===== config.mk =====
export PLATFORM = asap7
export DESIGN_NAME = hack_alu_ctrl
export DESIGN_NICKNAME = d
export VERILOG_FILES = /design/src/rtl/hack_alu_ctrl.sv
export SDC_FILE = /design/constraint.sdc
export NUM_CORES = 1
export LEC_CHECK = 0
export BUFFER_PORTS_ARGS = -buffer_cell BUFx2_ASAP7_75t_R
export CORE_ASPECT_RATIO = 0.6
export CORE_MARGIN = 1
export CORE_UTILIZATION = 35
export CORNER = BC
export CTS_CLUSTER_DIAMETER = 50
export DETAILED_ROUTE_END_ITERATION = 8
export HOLD_SLACK_MARGIN = 15.0
export PLACE_DENSITY_LB_ADDON = 0.15
export SYNTH_ARGS = -nofsm -noshare
export SYNTH_HDL_FRONTEND = slang
export SYNTH_SLANG_ARGS = --single-unit

===== constraint.sdc =====
# times in ps, capacitances in fF
create_clock -name clk -period 230 [get_ports clk]
set_input_delay 34.5 -clock clk [delete_from_list [all_inputs] [get_ports clk]]
set_output_delay 34.5 -clock clk [all_outputs]
set_load 2 [all_outputs]

===== src/rtl/hack_alu_ctrl.sv =====
// Multi-cycle sequencer for the 16-bit Hack ALU.
// Holds the A, D and M registers, the instruction register and the PC.
// It fetches one instruction at a time, fetches the M operand through a
// read handshake when the instruction needs it, and then executes it in a
// single cycle against the external combinational ALU.
//
// state    | meaning
// ---------+--------------------------------------------------------------
// FETCH    | instr_ready high; A-instructions complete here in one cycle
// WAIT_M   | read_m high at address A until in_m_valid latches M
// EXEC     | ALU driven from IR; dest/write/jump applied at the clock edge
module hack_alu_ctrl #(
    parameter int              PC_W     = 15,
    parameter logic [PC_W-1:0] RESET_PC = '0
) (
    input  logic            clk,
    input  logic            rst_n,
    input  logic            instr_valid,
    input  logic [15:0]     instr,
    output logic            instr_ready,
    output logic            read_m,
    input  logic [15:0]     in_m,
    input  logic            in_m_valid,
    output logic            alu_zx,
    output logic            alu_nx,
    output logic            alu_zy,
    output logic            alu_ny,
    output logic            alu_f,
    output logic            alu_no,
    output logic [15:0]     alu_x,
    output logic [15:0]     alu_y,
    input  logic [15:0]     alu_out,
    output logic [15:0]     out_m,
    output logic            write_m,
    output logic [PC_W-1:0] address_m,
    output logic [PC_W-1:0] pc
);

    typedef enum logic [1:0] {
        ST_FETCH  = 2'd0,
        ST_WAIT_M = 2'd1,
        ST_EXEC   = 2'd2
    } state_t;

    state_t          state_q, state_d;
    logic [15:0]     a_q, a_d;
    logic [15:0]     d_q, d_d;
    logic [15:0]     m_q, m_d;
    logic [15:0]     ir_q, ir_d;
    logic [PC_W-1:0] pc_q, pc_d;

    logic [5:0]      ctrl;
    logic            ready_raw;
    logic            zr;
    logic            ng;
    logic            jump;
    logic [PC_W-1:0] pc_inc;

    // Opcode prefix bits of IR carry no information once the state is known.
    logic            ir_unused;
    assign ir_unused = &{1'b0, ir_q[15:13]};

    assign zr     = (alu_out == 16'h0000);
    assign ng     = alu_out[15];
    assign jump   = (ir_q[2] & ng) | (ir_q[1] & zr) | (ir_q[0] & ~ng & ~zr);
    assign pc_inc = pc_q + PC_W'(1);

    // Register file: everything returns to its reset value at once on rst_n low.
    always_ff @(posedge clk or negedge rst_n) begin
        if (!rst_n) begin
            state_q <= ST_FETCH;
            a_q     <= 16'h0000;
            d_q     <= 16'h0000;
            m_q     <= 16'h0000;
            ir_q    <= 16'h0000;
            pc_q    <= RESET_PC;
        end else begin
            state_q <= state_d;
            a_q     <= a_d;
            d_q     <= d_d;
            m_q     <= m_d;
            ir_q    <= ir_d;
            pc_q    <= pc_d;
        end
    end

    // Next-state and output decode for the fetch / M-read / execute sequence.
    always_comb begin
        state_d   = state_q;
        a_d       = a_q;
        d_d       = d_q;
        m_d       = m_q;
        ir_d      = ir_q;
        pc_d      = pc_q;
        ready_raw = 1'b0;
        read_m    = 1'b0;
        write_m   = 1'b0;
        out_m     = 16'h0000;
        ctrl      = 6'b000000;

        case (state_q)
            ST_FETCH: begin
                ready_raw = 1'b1;
                if (instr_valid) begin
                    ir_d = instr;
                    if (!instr[15]) begin
                        a_d  = instr;
                        pc_d = pc_inc;
                    end else if (instr[12]) begin
                        state_d = ST_WAIT_M;
                    end else begin
                        state_d = ST_EXEC;
                    end
                end
            end

            ST_WAIT_M: begin
                read_m = 1'b1;
                if (in_m_valid) begin
                    m_d     = in_m;
                    state_d = ST_EXEC;
                end
            end

            ST_EXEC: begin
                ctrl = ir_q[11:6];
                if (ir_q[4]) begin
                    d_d = alu_out;
                end
                if (ir_q[5]) begin
                    a_d = alu_out;
                end
                if (ir_q[3]) begin
                    write_m = 1'b1;
                    out_m   = alu_out;
                end
                // Jump target is the A value held before this instruction.
                pc_d    = jump ? a_q[PC_W-1:0] : pc_inc;
                state_d = ST_FETCH;
            end

            default: begin
                state_d = ST_FETCH;
            end
        endcase
    end

    // Keep instr_ready low while reset is held so no word is taken during reset.
    assign instr_ready = ready_raw & rst_n;

    assign {alu_zx, alu_nx, alu_zy, alu_ny, alu_f, alu_no} = ctrl;

    assign alu_x     = d_q;
    assign alu_y     = ir_q[12] ? m_q : a_q;
    assign address_m = a_q[PC_W-1:0];
    assign pc        = pc_q;

endmodule

===== asap7_excerpts/config.mk =====
# Some lines of asap7/config.mk
# A value set with ?= is a default, which the design's own settings replace.
export DONT_USE_CELLS          = *x1p*_ASAP7* *xp*_ASAP7*
export DONT_USE_CELLS          += SDF* ICG*
export IO_PLACER_H             ?= M4
export IO_PLACER_V             ?= M5
export PLACE_DENSITY ?= 0.60
export MIN_ROUTING_LAYER       ?= M2
export MIN_CLK_ROUTING_LAYER   ?= M4
export MAX_ROUTING_LAYER       ?= M7

===== asap7_excerpts/tech.lef =====
# Some lines of asap7/lef/asap7_tech_1x_201209.lef
LAYER M2
  TYPE ROUTING ;
  DIRECTION HORIZONTAL ;
  WIDTH 0.018 ;
  PITCH 0.045 0.036 ;
END M2
LAYER M3
  TYPE ROUTING ;
  DIRECTION VERTICAL ;
  PITCH 0.036 ;
  WIDTH 0.018 ;
END M3
LAYER M4
  TYPE ROUTING ;
  DIRECTION HORIZONTAL ;
  PITCH 0.048 ;
  WIDTH 0.024 ;
END M4
LAYER M5
  TYPE ROUTING ;
  DIRECTION VERTICAL ;
  PITCH 0.048 ;
  WIDTH 0.024 ;
END M5
LAYER M6
  TYPE ROUTING ;
  DIRECTION HORIZONTAL ;
  PITCH 0.064 ;
  WIDTH 0.032 ;
END M6
LAYER M7
  TYPE ROUTING ;
  DIRECTION VERTICAL ;
  PITCH 0.064 ;
  WIDTH 0.032 ;
  TYPE ROUTING ;
  DIRECTION VERTICAL ;
END M7
# Some lines of asap7/lef/asap7sc7p5t_28_R_1x_220121a.lef
SITE asap7sc7p5t
  CLASS CORE ;
  SIZE 0.054 BY 0.270 ;
END asap7sc7p5t

===== asap7_excerpts/setRC.tcl =====
# Some lines of asap7/setRC.tcl
# kohm/um and fF/um, for estimates until the routed wires are extracted.
set_layer_rc -layer M2 -resistance 4.62311E-02 -capacitance 1.84542E-01
set_layer_rc -layer M3 -resistance 3.63251E-02 -capacitance 1.53955E-01
set_layer_rc -layer M4 -resistance 2.03083E-02 -capacitance 1.89434E-01
set_layer_rc -layer M5 -resistance 1.93005E-02 -capacitance 1.71593E-01
set_layer_rc -layer M6 -resistance 1.18619E-02 -capacitance 1.76146E-01
set_layer_rc -layer M7 -resistance 1.25311E-02 -capacitance 1.47030E-01
set_wire_rc -signal -resistance 3.23151E-02 -capacitance 1.73323E-01
set_wire_rc -clock -resistance 5.13971E-02 -capacitance 1.44549E-01

===== asap7_excerpts/cells.lib =====
/* Parts of the Liberty data used for synthesis and timing (excerpt, values as in the source).
   Cells: for some kinds of gate, the type with the most instances after synthesis of the first run.
   It also covers part of the worst setup path after synthesis of the first run. Some of that path's
   arcs have their delay table, in full. Where several tables fit an arc's edges, the slowest sets
   its delay; tables that set no delay on this path are left out. Further tables are examples, with
   their first few index points only. All files have the units and conditions of the first.
   Everything else is left out. */
/* asap7/lib/NLDM/asap7sc7p5t_AO_RVT_FF_nldm_211120.lib.gz */
library (asap7sc7p5t_AO_RVT_FF_nldm_211120) {
  delay_model : table_lookup;
  capacitive_load_unit (1,ff);
  leakage_power_unit : "1pW";
  time_unit : "1ps";
  voltage_unit : "1V";
  nom_temperature : 0;
  nom_voltage : 0.77;
  operating_conditions (PVT_0P77V_0C) {
    process : 1;
    temperature : 0;
    voltage : 0.77;
  }
  lu_table_template (delay_template_7x7_x1) {
    variable_1 : input_net_transition;
    variable_2 : total_output_net_capacitance;
  }
  cell (AO21x1_ASAP7_75t_R) {
    area : 0.08748;
    leakage_power () {
      value : 82.0151;
    }
    pin (Y) {
      direction : output;
      function : "(A1 * A2) + (B)";
      max_capacitance : 46.08;
    }
    pin (A1) {
      direction : input;
      capacitance : 0.620008;
      rise_capacitance : 0.620008;
      fall_capacitance : 0.611597;
    }
    pin (A2) {
      direction : input;
      capacitance : 0.634173;
      rise_capacitance : 0.634173;
      fall_capacitance : 0.634001;
    }
    pin (B) {
      direction : input;
      capacitance : 0.634463;
      rise_capacitance : 0.626818;
      fall_capacitance : 0.634463;
    }
  }
  cell (AOI21x1_ASAP7_75t_R) {
    area : 0.11664;
    pin (Y) {
      direction : output;
      function : "(!A1 * !B) + (!A2 * !B)";
      max_capacitance : 23.04;
      timing () {
        related_pin : "A2";
        timing_sense : negative_unate;
        timing_type : combinational;
        cell_rise (delay_template_7x7_x1) {
          index_1 ("5, 10, 20, 40, 80, 160, 320");
          index_2 ("0.36, 0.72, 1.44, 2.88, 5.76, 11.52, 23.04");
          values ( \
            "6.61904, 7.57595, 9.43794, 13.1391, 20.4504, 35.0378, 64.2007", \
            "7.76555, 8.77546, 10.6628, 14.3608, 21.6687, 36.3202, 65.4578", \
            "9.39493, 10.5845, 12.7651, 16.7629, 24.143, 38.7732, 67.8957", \
            "11.7534, 13.1869, 15.8286, 20.4805, 28.7235, 43.594, 72.5818", \
            "15.2158, 17.0023, 20.3459, 26.1667, 36.0269, 52.7429, 82.5106", \
            "20.6427, 22.9044, 27.1395, 34.3163, 46.5634, 66.3428, 100.886", \
            "29.273, 32.1719, 37.6842, 47.0505, 62.379, 87.3435, 128.041" \
          );
        }
      }
    }
    pin (A1) {
      direction : input;
      capacitance : 1.23979;
      rise_capacitance : 1.22328;
      fall_capacitance : 1.23979;
    }
    pin (A2) {
      direction : input;
      capacitance : 1.08977;
      rise_capacitance : 1.08884;
      fall_capacitance : 1.08977;
    }
    pin (B) {
      direction : input;
      capacitance : 1.24162;
      rise_capacitance : 1.24162;
      fall_capacitance : 1.23913;
    }
  }
}
/* asap7/lib/NLDM/asap7sc7p5t_INVBUF_RVT_FF_nldm_220122.lib.gz */
library (asap7sc7p5t_INVBUF_RVT_FF_nldm_211120) {
  cell (BUFx2_ASAP7_75t_R) {
    area : 0.0729;
    leakage_power () {
      value : 86.9786;
    }
    pin (Y) {
      direction : output;
      function : "A";
      max_capacitance : 92.16;
    }
    pin (A) {
      direction : input;
      capacitance : 0.577042;
      rise_capacitance : 0.577042;
      fall_capacitance : 0.576706;
    }
  }
  cell (INVx1_ASAP7_75t_R) {
    area : 0.04374;
    leakage_power () {
      value : 32.6162;
    }
    pin (Y) {
      direction : output;
      function : "!A";
      max_capacitance : 46.08;
    }
    pin (A) {
      direction : input;
      capacitance : 0.683716;
      rise_capacitance : 0.683678;
      fall_capacitance : 0.683716;
    }
  }
}
/* asap7/lib/NLDM/asap7sc7p5t_SIMPLE_RVT_FF_nldm_211120.lib.gz */
library (asap7sc7p5t_SIMPLE_RVT_FF_nldm_250407) {
  lu_table_template (delay_template_7x7) {
    variable_1 : input_net_transition;
    variable_2 : total_output_net_capacitance;
  }
  cell (NOR2x1_ASAP7_75t_R) {
    area : 0.08748;
    cell_leakage_power : 45.8729;
    leakage_power () {
      value : 45.8729;
    }
    pin (Y) {
      direction : output;
      function : "(!A * !B)";
      max_capacitance : 46.08;
    }
    pin (A) {
      direction : input;
      capacitance : 1.08944;
      rise_capacitance : 1.05275;
      fall_capacitance : 1.08944;
    }
    pin (B) {
      direction : input;
      capacitance : 1.10419;
      rise_capacitance : 1.10419;
      fall_capacitance : 1.10223;
    }
  }
  cell (XNOR2x2_ASAP7_75t_R) {
    area : 0.16038;
    pin (Y) {
      direction : output;
      function : "(A * B) + (!A * !B)";
      max_capacitance : 92.16;
      timing () {
        related_pin : "B";
        timing_sense : negative_unate;
        timing_type : combinational;
        when : "!A";
        cell_fall (delay_template_7x7) {
          index_1 ("5, 10, 20, 40, 80, 160, 320");
          index_2 ("1.44, 2.88, 5.76, 11.52, 23.04, 46.08, 92.16");
          values ( \
            "24.56, 27.1547, 31.4057, 38.8004, 52.5193, 79.3931, 132.907", \
            "25.7601, 28.3497, 32.6001, 39.9901, 53.7281, 80.5736, 134.113", \
            "27.6704, 30.2613, 34.5213, 41.9206, 55.6373, 82.525, 136.033", \
            "30.3133, 32.8804, 37.1038, 44.4967, 58.2212, 85.0833, 138.608", \
            "34.0129, 36.5606, 40.8017, 48.1692, 61.8567, 88.7215, 142.259", \
            "38.8308, 41.4018, 45.6585, 53.0398, 66.7461, 93.5975, 147.034", \
            "44.7823, 47.3656, 51.6344, 59.0338, 72.7726, 99.6366, 153.142" \
          );
        }
      }
    }
    pin (A) {
      direction : input;
      capacitance : 1.08224;
      rise_capacitance : 1.07583;
      fall_capacitance : 1.08224;
    }
    pin (B) {
      direction : input;
      capacitance : 1.01434;
      rise_capacitance : 1.01434;
      fall_capacitance : 0.918217;
    }
  }
}
/* asap7/lib/NLDM/asap7sc7p5t_SEQ_RVT_FF_nldm_220123.lib */
library (asap7sc7p5t_SEQ_RVT_FF_nldm_220123) {
  power_lut_template (passive_power_template_7x1) {
    variable_1 : input_transition_time;
  }
  cell (DFFASRHQNx1_ASAP7_75t_R) {
    area : 0.37908;
    leakage_power () {
      value : 190.671;
    }
    pin (QN) {
      direction : output;
      function : "IQN";
      max_capacitance : 46.08;
    }
    pin (CLK) {
      direction : input;
      capacitance : 0.503152;
      rise_capacitance : 0.503152;
      fall_capacitance : 0.502958;
      internal_power () {
        when : "(!D * !RESETN * !SETN * !QN)";
        rise_power (passive_power_template_7x1) {
          index_1 ("5, 10");
          values ( \
            "0.3345, 0.32966" \
          );
        }
      }
    }
    pin (D) {
      direction : input;
      capacitance : 0.623429;
      rise_capacitance : 0.623429;
      fall_capacitance : 0.620511;
    }
    pin (RESETN) {
      direction : input;
      capacitance : 0.802909;
      rise_capacitance : 0.802909;
      fall_capacitance : 0.800303;
    }
    pin (SETN) {
      direction : input;
      capacitance : 1.16446;
      rise_capacitance : 1.16211;
      fall_capacitance : 1.16446;
    }
    ff (IQN,IQNN) {
      clear : "!SETN";
      clocked_on : "CLK";
      next_state : "!D";
      preset : "!RESETN";
    }
  }
}

* Cells and area after synthesis of the first run, for the excerpt's cell types
Instances and area:
- DFFASRHQNx1 | count 78, area of all instances 29.568 sq um
- INVx1 | count 73, area of all instances 3.193 sq um
- AO21x1 | count 70, area of all instances 6.124 sq um
- NOR2x1 | count 59, area of all instances 5.161 sq um
- BUFx2 | count 40, area of all instances 2.916 sq um
- XNOR2x2 | count 2, area of all instances 0.321 sq um
- AOI21x1 | count 2, area of all instances 0.233 sq um
- types not in the excerpt (20) | count 173, area of all instances 16.840 sq um
- all cells | count 497, area of all instances 64.356 sq um

* Cell delays on the worst setup path before layout of the first run
No wires, ideal clock.
Launch: path kind register to register, launch clock arrival 0.0 ps
Arc by arc:
- DFFASRHQNx1 | timing arc CLK -> QN, edges rise -> fall, input slew 0.0 ps, load 4.31 fF, arc delay 50.0 ps, arrival at the output 50.0 ps
- OR5x1 | timing arc A -> Y, edges fall -> fall, input slew 33.6 ps, load 1.83 fF, arc delay 36.3 ps, arrival at the output 86.3 ps
- OR3x2 | timing arc C -> Y, edges fall -> fall, input slew 17.5 ps, load 3.05 fF, arc delay 29.8 ps, arrival at the output 116.1 ps
- NOR2x1 | timing arc B -> Y, edges fall -> rise, input slew 14.7 ps, load 2.24 fF, arc delay 12.9 ps, arrival at the output 129.0 ps
- AND5x1 | timing arc D -> Y, edges rise -> rise, input slew 19.6 ps, load 2.25 fF, arc delay 35.3 ps, arrival at the output 164.2 ps
- XNOR2x2 | timing arc B -> Y, edges rise -> fall, input slew 21.2 ps, load 1.09 fF, arc delay 27.2 ps, arrival at the output 191.4 ps
- AOI21x1 | timing arc A2 -> Y, edges fall -> rise, input slew 7.8 ps, load 0.62 fF, arc delay 8.0 ps, arrival at the output 199.4 ps
At the end point: arrival time 199.4 ps, required time 215.1 ps, slack 15.6 ps

==> metrics.txt, run 1 <==
cell taking the most area after synthesis DFFASRHQNx1; mapped cell area 64.4 um^2; filler cell count 1005; Yosys reg bits 78; worst slack, placed 15.7 ps; M4 Wirelength 151 um; Total Wirelength 1.69 mm; WP data required 196 ps; Gate Count Post-Synth 497; Avg Inst Size Synth 0.129 um^2; TritonCTS buffer count 9; Min Clock Period, post-route 220 ps; layout cell share with drive strength beyond 1 43.9%; antenna cells 0; post-synth top area share 45.9%; CP max FO 28; cell leakage power 45.6 nW; post-DR wirelength/cell 1.92 um; M2 wire length 705 um; top cells by area, synth DFFASRHQNx1, AO21x1, NOR2x1, OA21x2, NAND2x1; Root Driver BUFx4; die span in x 19.5 um; DRC viols 0; first-pass GRT wire length 2.68 mm; Yosys Warn Count 1; # setup viols final 0; I/O pins 139; CP Class reg2out; Critical R2R Launch pc[0]$_DFFE_PN0P_; clock-pin slew of the registers on the worst-case setup and hold paths 18 ps; worst skew pair latency 48 ps; WP data arrival 185 ps; slack of the critical path 10.4 ps; crit end category output port; Peak supply drop 0.00537 V; Worst Hold Class in2async; sequential-to-total area share from yosys stat 45.9%; status completed; slew margin rel. 61.2%; number of global-route vias before repair 5359; final hold violation count 0; H-tree depth 3; largest net degree at the start of global routing 79; RSZ-0062 raised after global routing no; CTS Sinks 78; first drt pass iteration count 4; gpl congestion 0.548; Tcrit/Tclk final 95.5%; gr usage total 8.71%; Max Slew Vio Count 0; Rows 38; die area 244 um^2; M3 wire length 745 um; Port Buf Inserts 138; core area 179 um^2; Max Clk Rate 4.55 GHz; detailed placement HPWL 1.25 mm; CTS tree done; starting density of the core 36.0%; Yosys cell types 27; Die Y 12.5 um; antenna viol nets, final 0; CTS Buffer Depth 2; actual slew at the worst max-slew pin 124 ps; global route overflow 0; final-stage net count 854; critical path startpoint category flip-flop; Vias/cell 6.37; post-route setup TNS 0 ps; max cap viols 0; clock skew 2.64 ps; Worst Setup SP ir_q[12]$_DFFE_PN0P_; vias 5623; PwrDens 25400 nW/um^2; starting DRC count in detailed routing 148; synthesis-to-layout area growth 37.7%
## worst paths after layout
check / depth (start not counted) / slack, ps / endpoint
min in group clk: 3 / 18 / alu_x[15]$_DFFE_PN0P_
worst min-delay path: 3 / 15 / ir_q[8]$_DFFE_PN0P_
worst max-delay path: 4 / 10 / alu_y[15]
worst min register to register: 2 / 49 / m_q[2]$_DFFE_PN0P_
worst max register to register: 6 / 12 / pc[13]$_DFFE_PN0P_
max in group asynchronous: 3 / 174 / pc[7]$_DFFE_PN0P_
## cell type report
class                   instances  area, um^2  area share, %
flip-flops and latches         78        29.6           33.4
inverters                      73        3.22           3.64
tie cells                      78        3.41           3.85
repair buffers                258        19.5           22.0
clock buffers                  15        2.04           2.30
well taps                      76        2.22           2.50
multi-input cells             304        28.6           32.3
clock inverters                 1      0.0729         0.0823
## cells in the final DEF (no fill, tap or decap), types with 2 or more instances in the layout
| cell | netlist | routed |
|---|---|---|
| AND4x1 | 4 | 4 |
| AND3x1 | 21 | 21 |
| BUFx6f | 2 | 5 |
| OR3x2 | 2 | 2 |
| AOI21x1 | 2 | 2 |
| TIEHIx1 | 1 | 78 |
| OA21x2 | 37 | 37 |
| OAI21x1 | 2 | 2 |
| INVx1 | 73 | 71 |
| AO21x1 | 70 | 70 |
| NOR2x2 | 0 | 2 |
| BUFx4 | 0 | 9 |
| AO221x1 | 4 | 4 |
| NOR2x1 | 59 | 58 |
| INVx2 | 0 | 2 |
| BUFx2 | 40 | 233 |
| BUFx12 | 0 | 3 |
| XNOR2x2 | 2 | 2 |
| BUFx8 | 0 | 2 |
| OR3x1 | 14 | 14 |
| AND2x2 | 24 | 24 |
| OA211x2 | 7 | 7 |
| BUFx3 | 0 | 21 |
| OR4x1 | 8 | 8 |
| NAND2x1 | 38 | 37 |
| AO32x1 | 3 | 3 |
| NAND2x2 | 1 | 2 |
| DFFASRHQNx1 | 78 | 78 |
## cell families after synthesis
logic type,share of synthesized area (%)
DFF,45.9
xor gates and xnor gates,0.498
other,0.0680
AOI/OAI and AO/OA,19.3
buffers and inverters,9.95
and+or+nand+nor,24.2
## report_power, final
group          internal (W)  switching, W
combinational      0.000518      0.000466
clock              0.000227      0.000182
sequential         0.000705      0.000155
total               0.00145      0.000804
## what timing repair did
item,in CTS,in global routing
hold buffers,94,0
resized for setup,3,5
endpoints found under the hold margin,95,0
setup buffers,3,0
endpoints found under the setup margin,25,18
pin swaps,1,0
gates cloned,0,1
## per-layer routing
metal / global-route usage [%] / part of all wire (%) / up-vias
M3: 16.4 / 44 / 358
M4: 3.15 / 8.9 / 105
M1: - / - / 2129
M7: 0 / 0 / -
M2: 20.1 / 42 / 3031
M5: 3.29 / 5.4 / 0
M6: 0 / 0 / 0
## stage by stage
stage | hold WS [ps] | util [%] | instances | area, um^2 | total power [W]
2_1_floorplan | 17.6 | - | 574 | 67.7 | 0.00153
3_3_place_gp | 49.0 | 44.2 | 769 | 79.0 | 0.00182
3_5_place_dp | 49.2 | 44.2 | 769 | 79.0 | 0.00182
4_1_cts | 15.8 | 49.4 | 882 | 88.4 | 0.00227
5_1_grt | 15.8 | 49.5 | 883 | 88.6 | 0.00234
6_report | 14.8 | 49.5 | 883 | 88.6 | 0.00225
## cell usage after synthesis
master and number:
AND2x2 24, AND3x1 21, AND4x1 4, AND5x1 1, AO21x1 70, AO221x1 4
AO221x2 1, AO32x1 3, AOI211x1 1, AOI21x1 2, BUFx2 40, BUFx6f 2
DFFASRHQNx1 78, INVx1 73, NAND2x1 38, NAND2x2 1, NOR2x1 59, OA211x2 7
OA21x2 37, OAI21x1 2, OR2x4 1, OR3x1 14, OR3x2 2, OR4x1 8
OR5x1 1, TIEHIx1 1, XNOR2x2 2
## critical path: stages, from the launching register on
cell         delay [ps]
DFFASRHQNx1          48
BUFx6f               23
NAND2x1              21
OA21x2               18
BUFx2                15
## flip-flops by register name, indices dropped and copies added (netlist names)
register,flops
pc,15
alu_x,16
state_q,2
m_q,16
ir_q,13
a_q,16
(Power assumes the default switching activity.)
==> inputs of run 2 (changes only) <==
CELL_PAD_IN_SITES_DETAIL_PLACEMENT = 1   (was unset)
CELL_PAD_IN_SITES_GLOBAL_PLACEMENT = 2   (was unset)
CORE_UTILIZATION = 34   (was 35)
==> run 2 against run 1 <==
Effect of this change: count of clock-buffer cells in the layout fell by 2; design area shrank 1.0%; clock skew rose by 0.61 ps; critical path depth up 1; first-iteration DRC count is 8.1% lower; cell count down 0.57%; sequential power is 0.7% higher.
==> metrics.txt, run 2 (synthesis gave the netlist of run 1 again) <==
Min Clock Period, post-route 222 ps (was 220 ps); core area 187 um^2 (was 179 um^2); clock skew 3.25 ps (was 2.64 ps); cell leakage power 44.7 nW (was 45.6 nW); die span in x 19.8 um (was 19.5 um); Hold Crit Depth 3; antenna cells 0 (unchanged); H-tree depth 3 (unchanged); TritonCTS buffer count 9 (unchanged); # setup viols final 0 (unchanged); CP max stage cell DFFASRHQNx1 (unchanged); gpl congestion 0.544 (was 0.548); WP data required 196 ps (about the same); worst path cell trace INVx2, NAND2x2, NOR2x1, AND2x2, BUFx2 (was BUFx6f, NAND2x1, OA21x2, BUFx2); vias 5661 (was 5623); max cap viols 0 (unchanged); design area 87.7 um^2 (was 88.6 um^2); Vias/cell 6.45 (was 6.37); number of global-route vias before repair 5358 (was 5359); DRC viols 0 (unchanged); Peak supply drop 0.00520 V (was 0.00537 V); WHS 18.0 ps (was 14.8 ps); Rows 39 (was 38); WP data arrival 188 ps (was 185 ps); Tcrit/Tclk final 96.5% (was 95.5%); Max stage delay on crit path 47 ps (was 48 ps); CTS Buffer Depth 2 (unchanged); actual slew at the worst max-slew pin 144 ps (was 124 ps); r2r setup slk 9 ps (was 12 ps); Port Buf Inserts 138 (unchanged); Max Clk Rate 4.50 GHz (was 4.55 GHz); family with the most delay on the worst path simple AND/OR/NAND/NOR gates (was flip-flops); dpl cell area 78.7 um^2 (was 79.0 um^2); largest net degree at the start of global routing 55 (was 79); critical path startpoint category flip-flop (unchanged); global route overflow 0 (unchanged); first drt pass iteration count 4 (unchanged); final hold violation count 0 (unchanged); most common cell after layout, fill and taps aside BUFx2 (unchanged); Hold EP alu_x[15]$_DFFE_PN0P_; final-stage net count 848 (was 854); CP Depth 5 (was 4); CTS tree done (unchanged); I/O pins 139 (unchanged); antenna viol nets, final 0 (unchanged); starting density of the core 34.5% (was 36.0%); Root Driver BUFx4 (unchanged); CP Class reg2out (unchanged); Critical R2R Launch pc[4]$_DFFE_PN0P_ (was pc[0]$_DFFE_PN0P_); Die Y 12.7 um (was 12.5 um); Buf+Inv Stages, Crit Path 2 (unchanged); detailed placement HPWL 1.37 mm (was 1.25 mm); synthesis-to-layout area growth 36.3% (was 37.7%); status completed (unchanged); most frequent cells in the layout BUFx2, DFFASRHQNx1, TIEHIx1 (unchanged); Total Wirelength 1.85 mm (was 1.69 mm); gr usage total 9.07% (was 8.71%); R2R depth 6 (unchanged); Worst Hold Class in2reg (was in2async); worst skew pair latency 49 ps (was 48 ps); slew margin rel. 55.1% (was 61.2%); PwrDens 25100 nW/um^2 (was 25400 nW/um^2); Max Slew Vio Count 0 (unchanged); RSZ-0062 raised after global routing yes (was no); starting DRC count in detailed routing 136 (was 148); CP max FO 8 (was 28); CTS Sinks 78 (unchanged); min-delay src alu_out[15]; post-DR wirelength/cell 2.11 um (was 1.92 um); crit end category output port (unchanged); Worst R2R End pc[13]$_DFFE_PN0P_ (unchanged); layout cell share with drive strength beyond 1 43.1% (was 43.9%); die area 250 um^2 (was 244 um^2); first-pass GRT wire length 2.86 mm (was 2.68 mm); clock-pin slew of the registers on the worst-case setup and hold paths 17 ps (was 18 ps)
==> run 2: changes by cell type in the layout (fill, tap and decap cells not counted), sizes merged <==
cell	previous run	this run
BUF	273	265
INV	74	75
==> run 2: worst max path at each step <==
stage,start,end,slack (ps)
floorplan,pc[3]$_DFFE_PN0P_,pc[13]$_DFFE_PN0P_,16
global placement,pc[4]$_DFFE_PN0P_,pc[13]$_DFFE_PN0P_,14
detailed placement,state_q[1]$_DFFE_PN0P_,a_q[7]$_DFFE_PN0P_,8
CTS,state_q[1]$_DFFE_PN0P_,out_m[13],4
global route,state_q[1]$_DFFE_PN0P_,out_m[12],-0.6
finish,state_q[1]$_DFFE_PN0P_,out_m[12],8
==> run 2: final cells by class <==
type | instances | area (um^2)
multi-input combinational | 304 | 28.5
fill | 1373 | 98.8
clock buffer | 13 | 1.63
tie | 78 | 3.41
clock inverter | 2 | 0.160
inverter | 73 | 3.21
tap | 78 | 2.27
sequential | 78 | 29.6
timing repair buffer | 252 | 18.9
==> run 2: tightest hold or removal path: cells and delay by family <==
kind	cells	cell delay, ps
AOI/OAI and AO/OA	1	17
buffers and inverters	2	27
==> run 2: metal layers <==
layer / wire length [um] / track usage (%) / vias to the layer above
M1: - / - / 2116
M2: 814 / 23.4 / 3103
M3: 802 / 16.1 / 348
M4: 177 / 3.36 / 94
M5: 60 / 2.10 / 0
M6: 0 / 0 / 0
M7: 0 / 0 / -
==> run 2: power by group <==
group | internal (W) | switching (W) | total (W)
Clock | 0.000182 | 0.000181 | 0.000363
Sequential | 0.000705 | 0.000161 | 0.000866
Combinational | 0.000510 | 0.000465 | 0.000975
==> run 2: repair_timing <==
action | 4_1_cts | 5_1_grt
setup buffers | 1 | 1
gates cloned | 1 | 0
gates resized for setup | 3 | 0
hold buffers | 93 | 0
setup endpoints to repair | 23 | 13
hold endpoints to repair | 78 | 0
pin swaps | 0 | 1
==> run 2: through the flow <==
| stage | cells | utilization (%) | total power (W) | setup WS [ps] | TNS (ps) |
|---|---|---|---|---|---|
| global placement | 767 | 42.2 | 0.00181 | 14.2 | 0 |
| global route | 878 | 47.0 | 0.00229 | -0.571 | -0.597 |
| finish | 878 | 47.0 | 0.00220 | 8.00 | 0 |
| detailed placement | 767 | 42.2 | 0.00182 | 8.13 | 0 |
| CTS | 877 | 47.0 | 0.00222 | 3.59 | 0 |
| floorplan | 574 | - | 0.00153 | 15.6 | 0 |
==> inputs of run 3 (changes only) <==
PLACE_DENSITY = 0.82   (was unset)
PLACE_DENSITY_LB_ADDON = unset   (was 0.15)
==> run 3 against run 2 <==
Effect of this change: cell count rose by 0.80%; wire length up 4.7%; clock power increased by 8.0%; worst setup slack lost 5.6 ps; flip-flop and latch count unchanged; clock skew increased by 0.21 ps; count of clock-buffer cells in the layout did not move; global-route usage grew 0.26 points; register-to-register slack better by 6 ps; critical path depth stayed put; critical path type unchanged; sequential share of layout area decreased by 0.40 points.
==> metrics.txt, run 3 (synthesis gave the netlist of run 1 again) <==
number of global-route vias before repair 5499 (was 5358); post-layout util 47.6% (was 47.0%); antenna cells 0 (unchanged); # setup viols final 0 (unchanged); Vias/cell 6.51 (was 6.45); core area 187 um^2 (unchanged); R2R depth 6 (unchanged); Worst Setup SP state_q[1]$_DFFE_PN0P_ (unchanged); synthesis-to-layout area growth 37.9% (was 36.3%); Worst Hold Class in2reg (unchanged); Peak supply drop 0.00585 V (was 0.00520 V); r2r setup slk 14 ps (was 9 ps); final-stage net count 854 (was 848); Min Clock Period, post-route 228 ps (was 222 ps); Root Driver BUFx4 (unchanged); WP data arrival 193 ps (was 188 ps); Die Y 12.7 um (unchanged); post-DR wirelength/cell 2.19 um (was 2.11 um); CTS tree done (unchanged); most common cell after layout, fill and taps aside BUFx2 (unchanged); DRC viols 0 (unchanged); die span in x 19.8 um (unchanged); crit end category output port (unchanged); Max Clk Rate 4.39 GHz (was 4.50 GHz); cell leakage power 45.9 nW (was 44.7 nW); post-route setup TNS 0 ps (unchanged); global route overflow 0 (unchanged); vias 5765 (was 5661); Hold Crit Depth 3 (unchanged); CTS Sinks 78 (unchanged); Max Slew Vio Count 0 (unchanged); Rows 39 (unchanged); layout cell share with drive strength beyond 1 43.7% (was 43.1%); most frequent cells in the layout BUFx2, DFFASRHQNx1, TIEHIx1 (unchanged); largest net degree at the start of global routing 79 (was 55); placed insts 772 (was 767); PwrDens 25400 nW/um^2 (was 25100 nW/um^2); status completed (unchanged); actual slew at the worst max-slew pin 184 ps (was 144 ps); Tcrit/Tclk final 99.0% (was 96.5%); clock skew 3.45 ps (was 3.25 ps); first drt pass iteration count 4 (unchanged); Worst R2R End pc[13]$_DFFE_PN0P_ (unchanged); TritonCTS buffer count 9 (unchanged); Cell Count, Final, Fillers Out 885 (was 878); starting DRC count in detailed routing 127 (was 136); gpl congestion 0.570 (was 0.544); starting density of the core 34.5% (unchanged); RSZ-0062 raised after global routing yes (unchanged); clock-pin slew of the registers on the worst-case setup and hold paths 19 ps (was 17 ps); worst skew pair latency 49 ps (about the same); critical path startpoint category flip-flop (unchanged); Hold EP m_q[2]$_DFFE_PN0P_ (was alu_x[15]$_DFFE_PN0P_); CP Class reg2out (unchanged); Port Buf Inserts 138 (unchanged); die area 250 um^2 (unchanged); detailed placement HPWL 1.38 mm (was 1.37 mm); Total Wirelength 1.94 mm (was 1.85 mm); CTS Buffer Depth 2 (unchanged); final hold violation count 0 (unchanged); antenna viol nets, final 0 (unchanged); Critical R2R Launch pc[7]$_DFFE_PN0P_ (was pc[4]$_DFFE_PN0P_); min-delay src in_m[2] (was alu_out[15]); max cap viols 0 (unchanged); CP max FO 22 (was 8); gr usage total 9.34% (was 9.07%); slew margin rel. 42.6% (was 55.1%); first-pass GRT wire length 2.94 mm (was 2.86 mm); I/O pins 139 (unchanged); WP data required 196 ps (about the same); H-tree depth 3 (unchanged)
## run 3: cell type report
class                   count  area [um^2]
clock buffers              13         1.74
tie cells                  78         3.41
inverters                  73         3.21
fillers                  1352         97.7
clock inverters             3        0.277
multi-input cells         304         28.6
well taps                  78         2.27
flip-flops and latches     78         29.6
repair buffers            258         19.7
## run 3: repair_timing
item,4_1_cts,5_1_grt
gates resized for setup,6,15
pin swaps,1,4
hold buffers,93,2
setup endpoints to repair,23,22
gates cloned,1,0
hold endpoints to repair,87,8
setup buffers,0,1
## run 3: stage by stage
| step | area [um^2] | setup slack, ps | hold WS, ps | total power, W |
|---|---|---|---|---|
| floorplan | 67.7 | 15.6 | 17.6 | 0.00153 |
| global route | 88.8 | -6.08 | 18.1 | 0.00233 |
| CTS | 88.3 | 4.85 | 15.5 | 0.00226 |
| detailed placement | 79.2 | 17.8 | 49.1 | 0.00183 |
| finish | 88.8 | 2.36 | 21.4 | 0.00225 |
| global placement | 79.2 | 21.8 | 49.1 | 0.00182 |
## run 3: worst max-delay path by stage
stage	endpoint	slack, ps	depth (start not counted)
floorplan	pc[13]$_DFFE_PN0P_	16	6
global route	alu_ny	-6	5
CTS	alu_f	5	5
global placement	pc[13]$_DFFE_PN0P_	22	6
finish	alu_f	2	5
detailed placement	pc[13]$_DFFE_PN0P_	18	6
## run 3: routing by layer
metal,wire (um),global-route usage [%],vias to the layer above
M5,66,2.38,2
M3,850,16.9,392
M6,0,0,0
M7,0,0,-
M1,-,-,2129
M2,820,23.5,3156
M4,204,3.33,86
## run 3: power by group
group          internal, W  switching, W
sequential        0.000705      0.000168
combinational     0.000515      0.000472
clock             0.000200      0.000192
total              0.00142      0.000831
## run 3: worst max-delay path: stages (launching register included)
cell,delay [ps]
DFFASRHQNx1,47
INVx2,16
NAND2x2,19
BUFx6f,23
NOR2x1,12
BUFx2,17
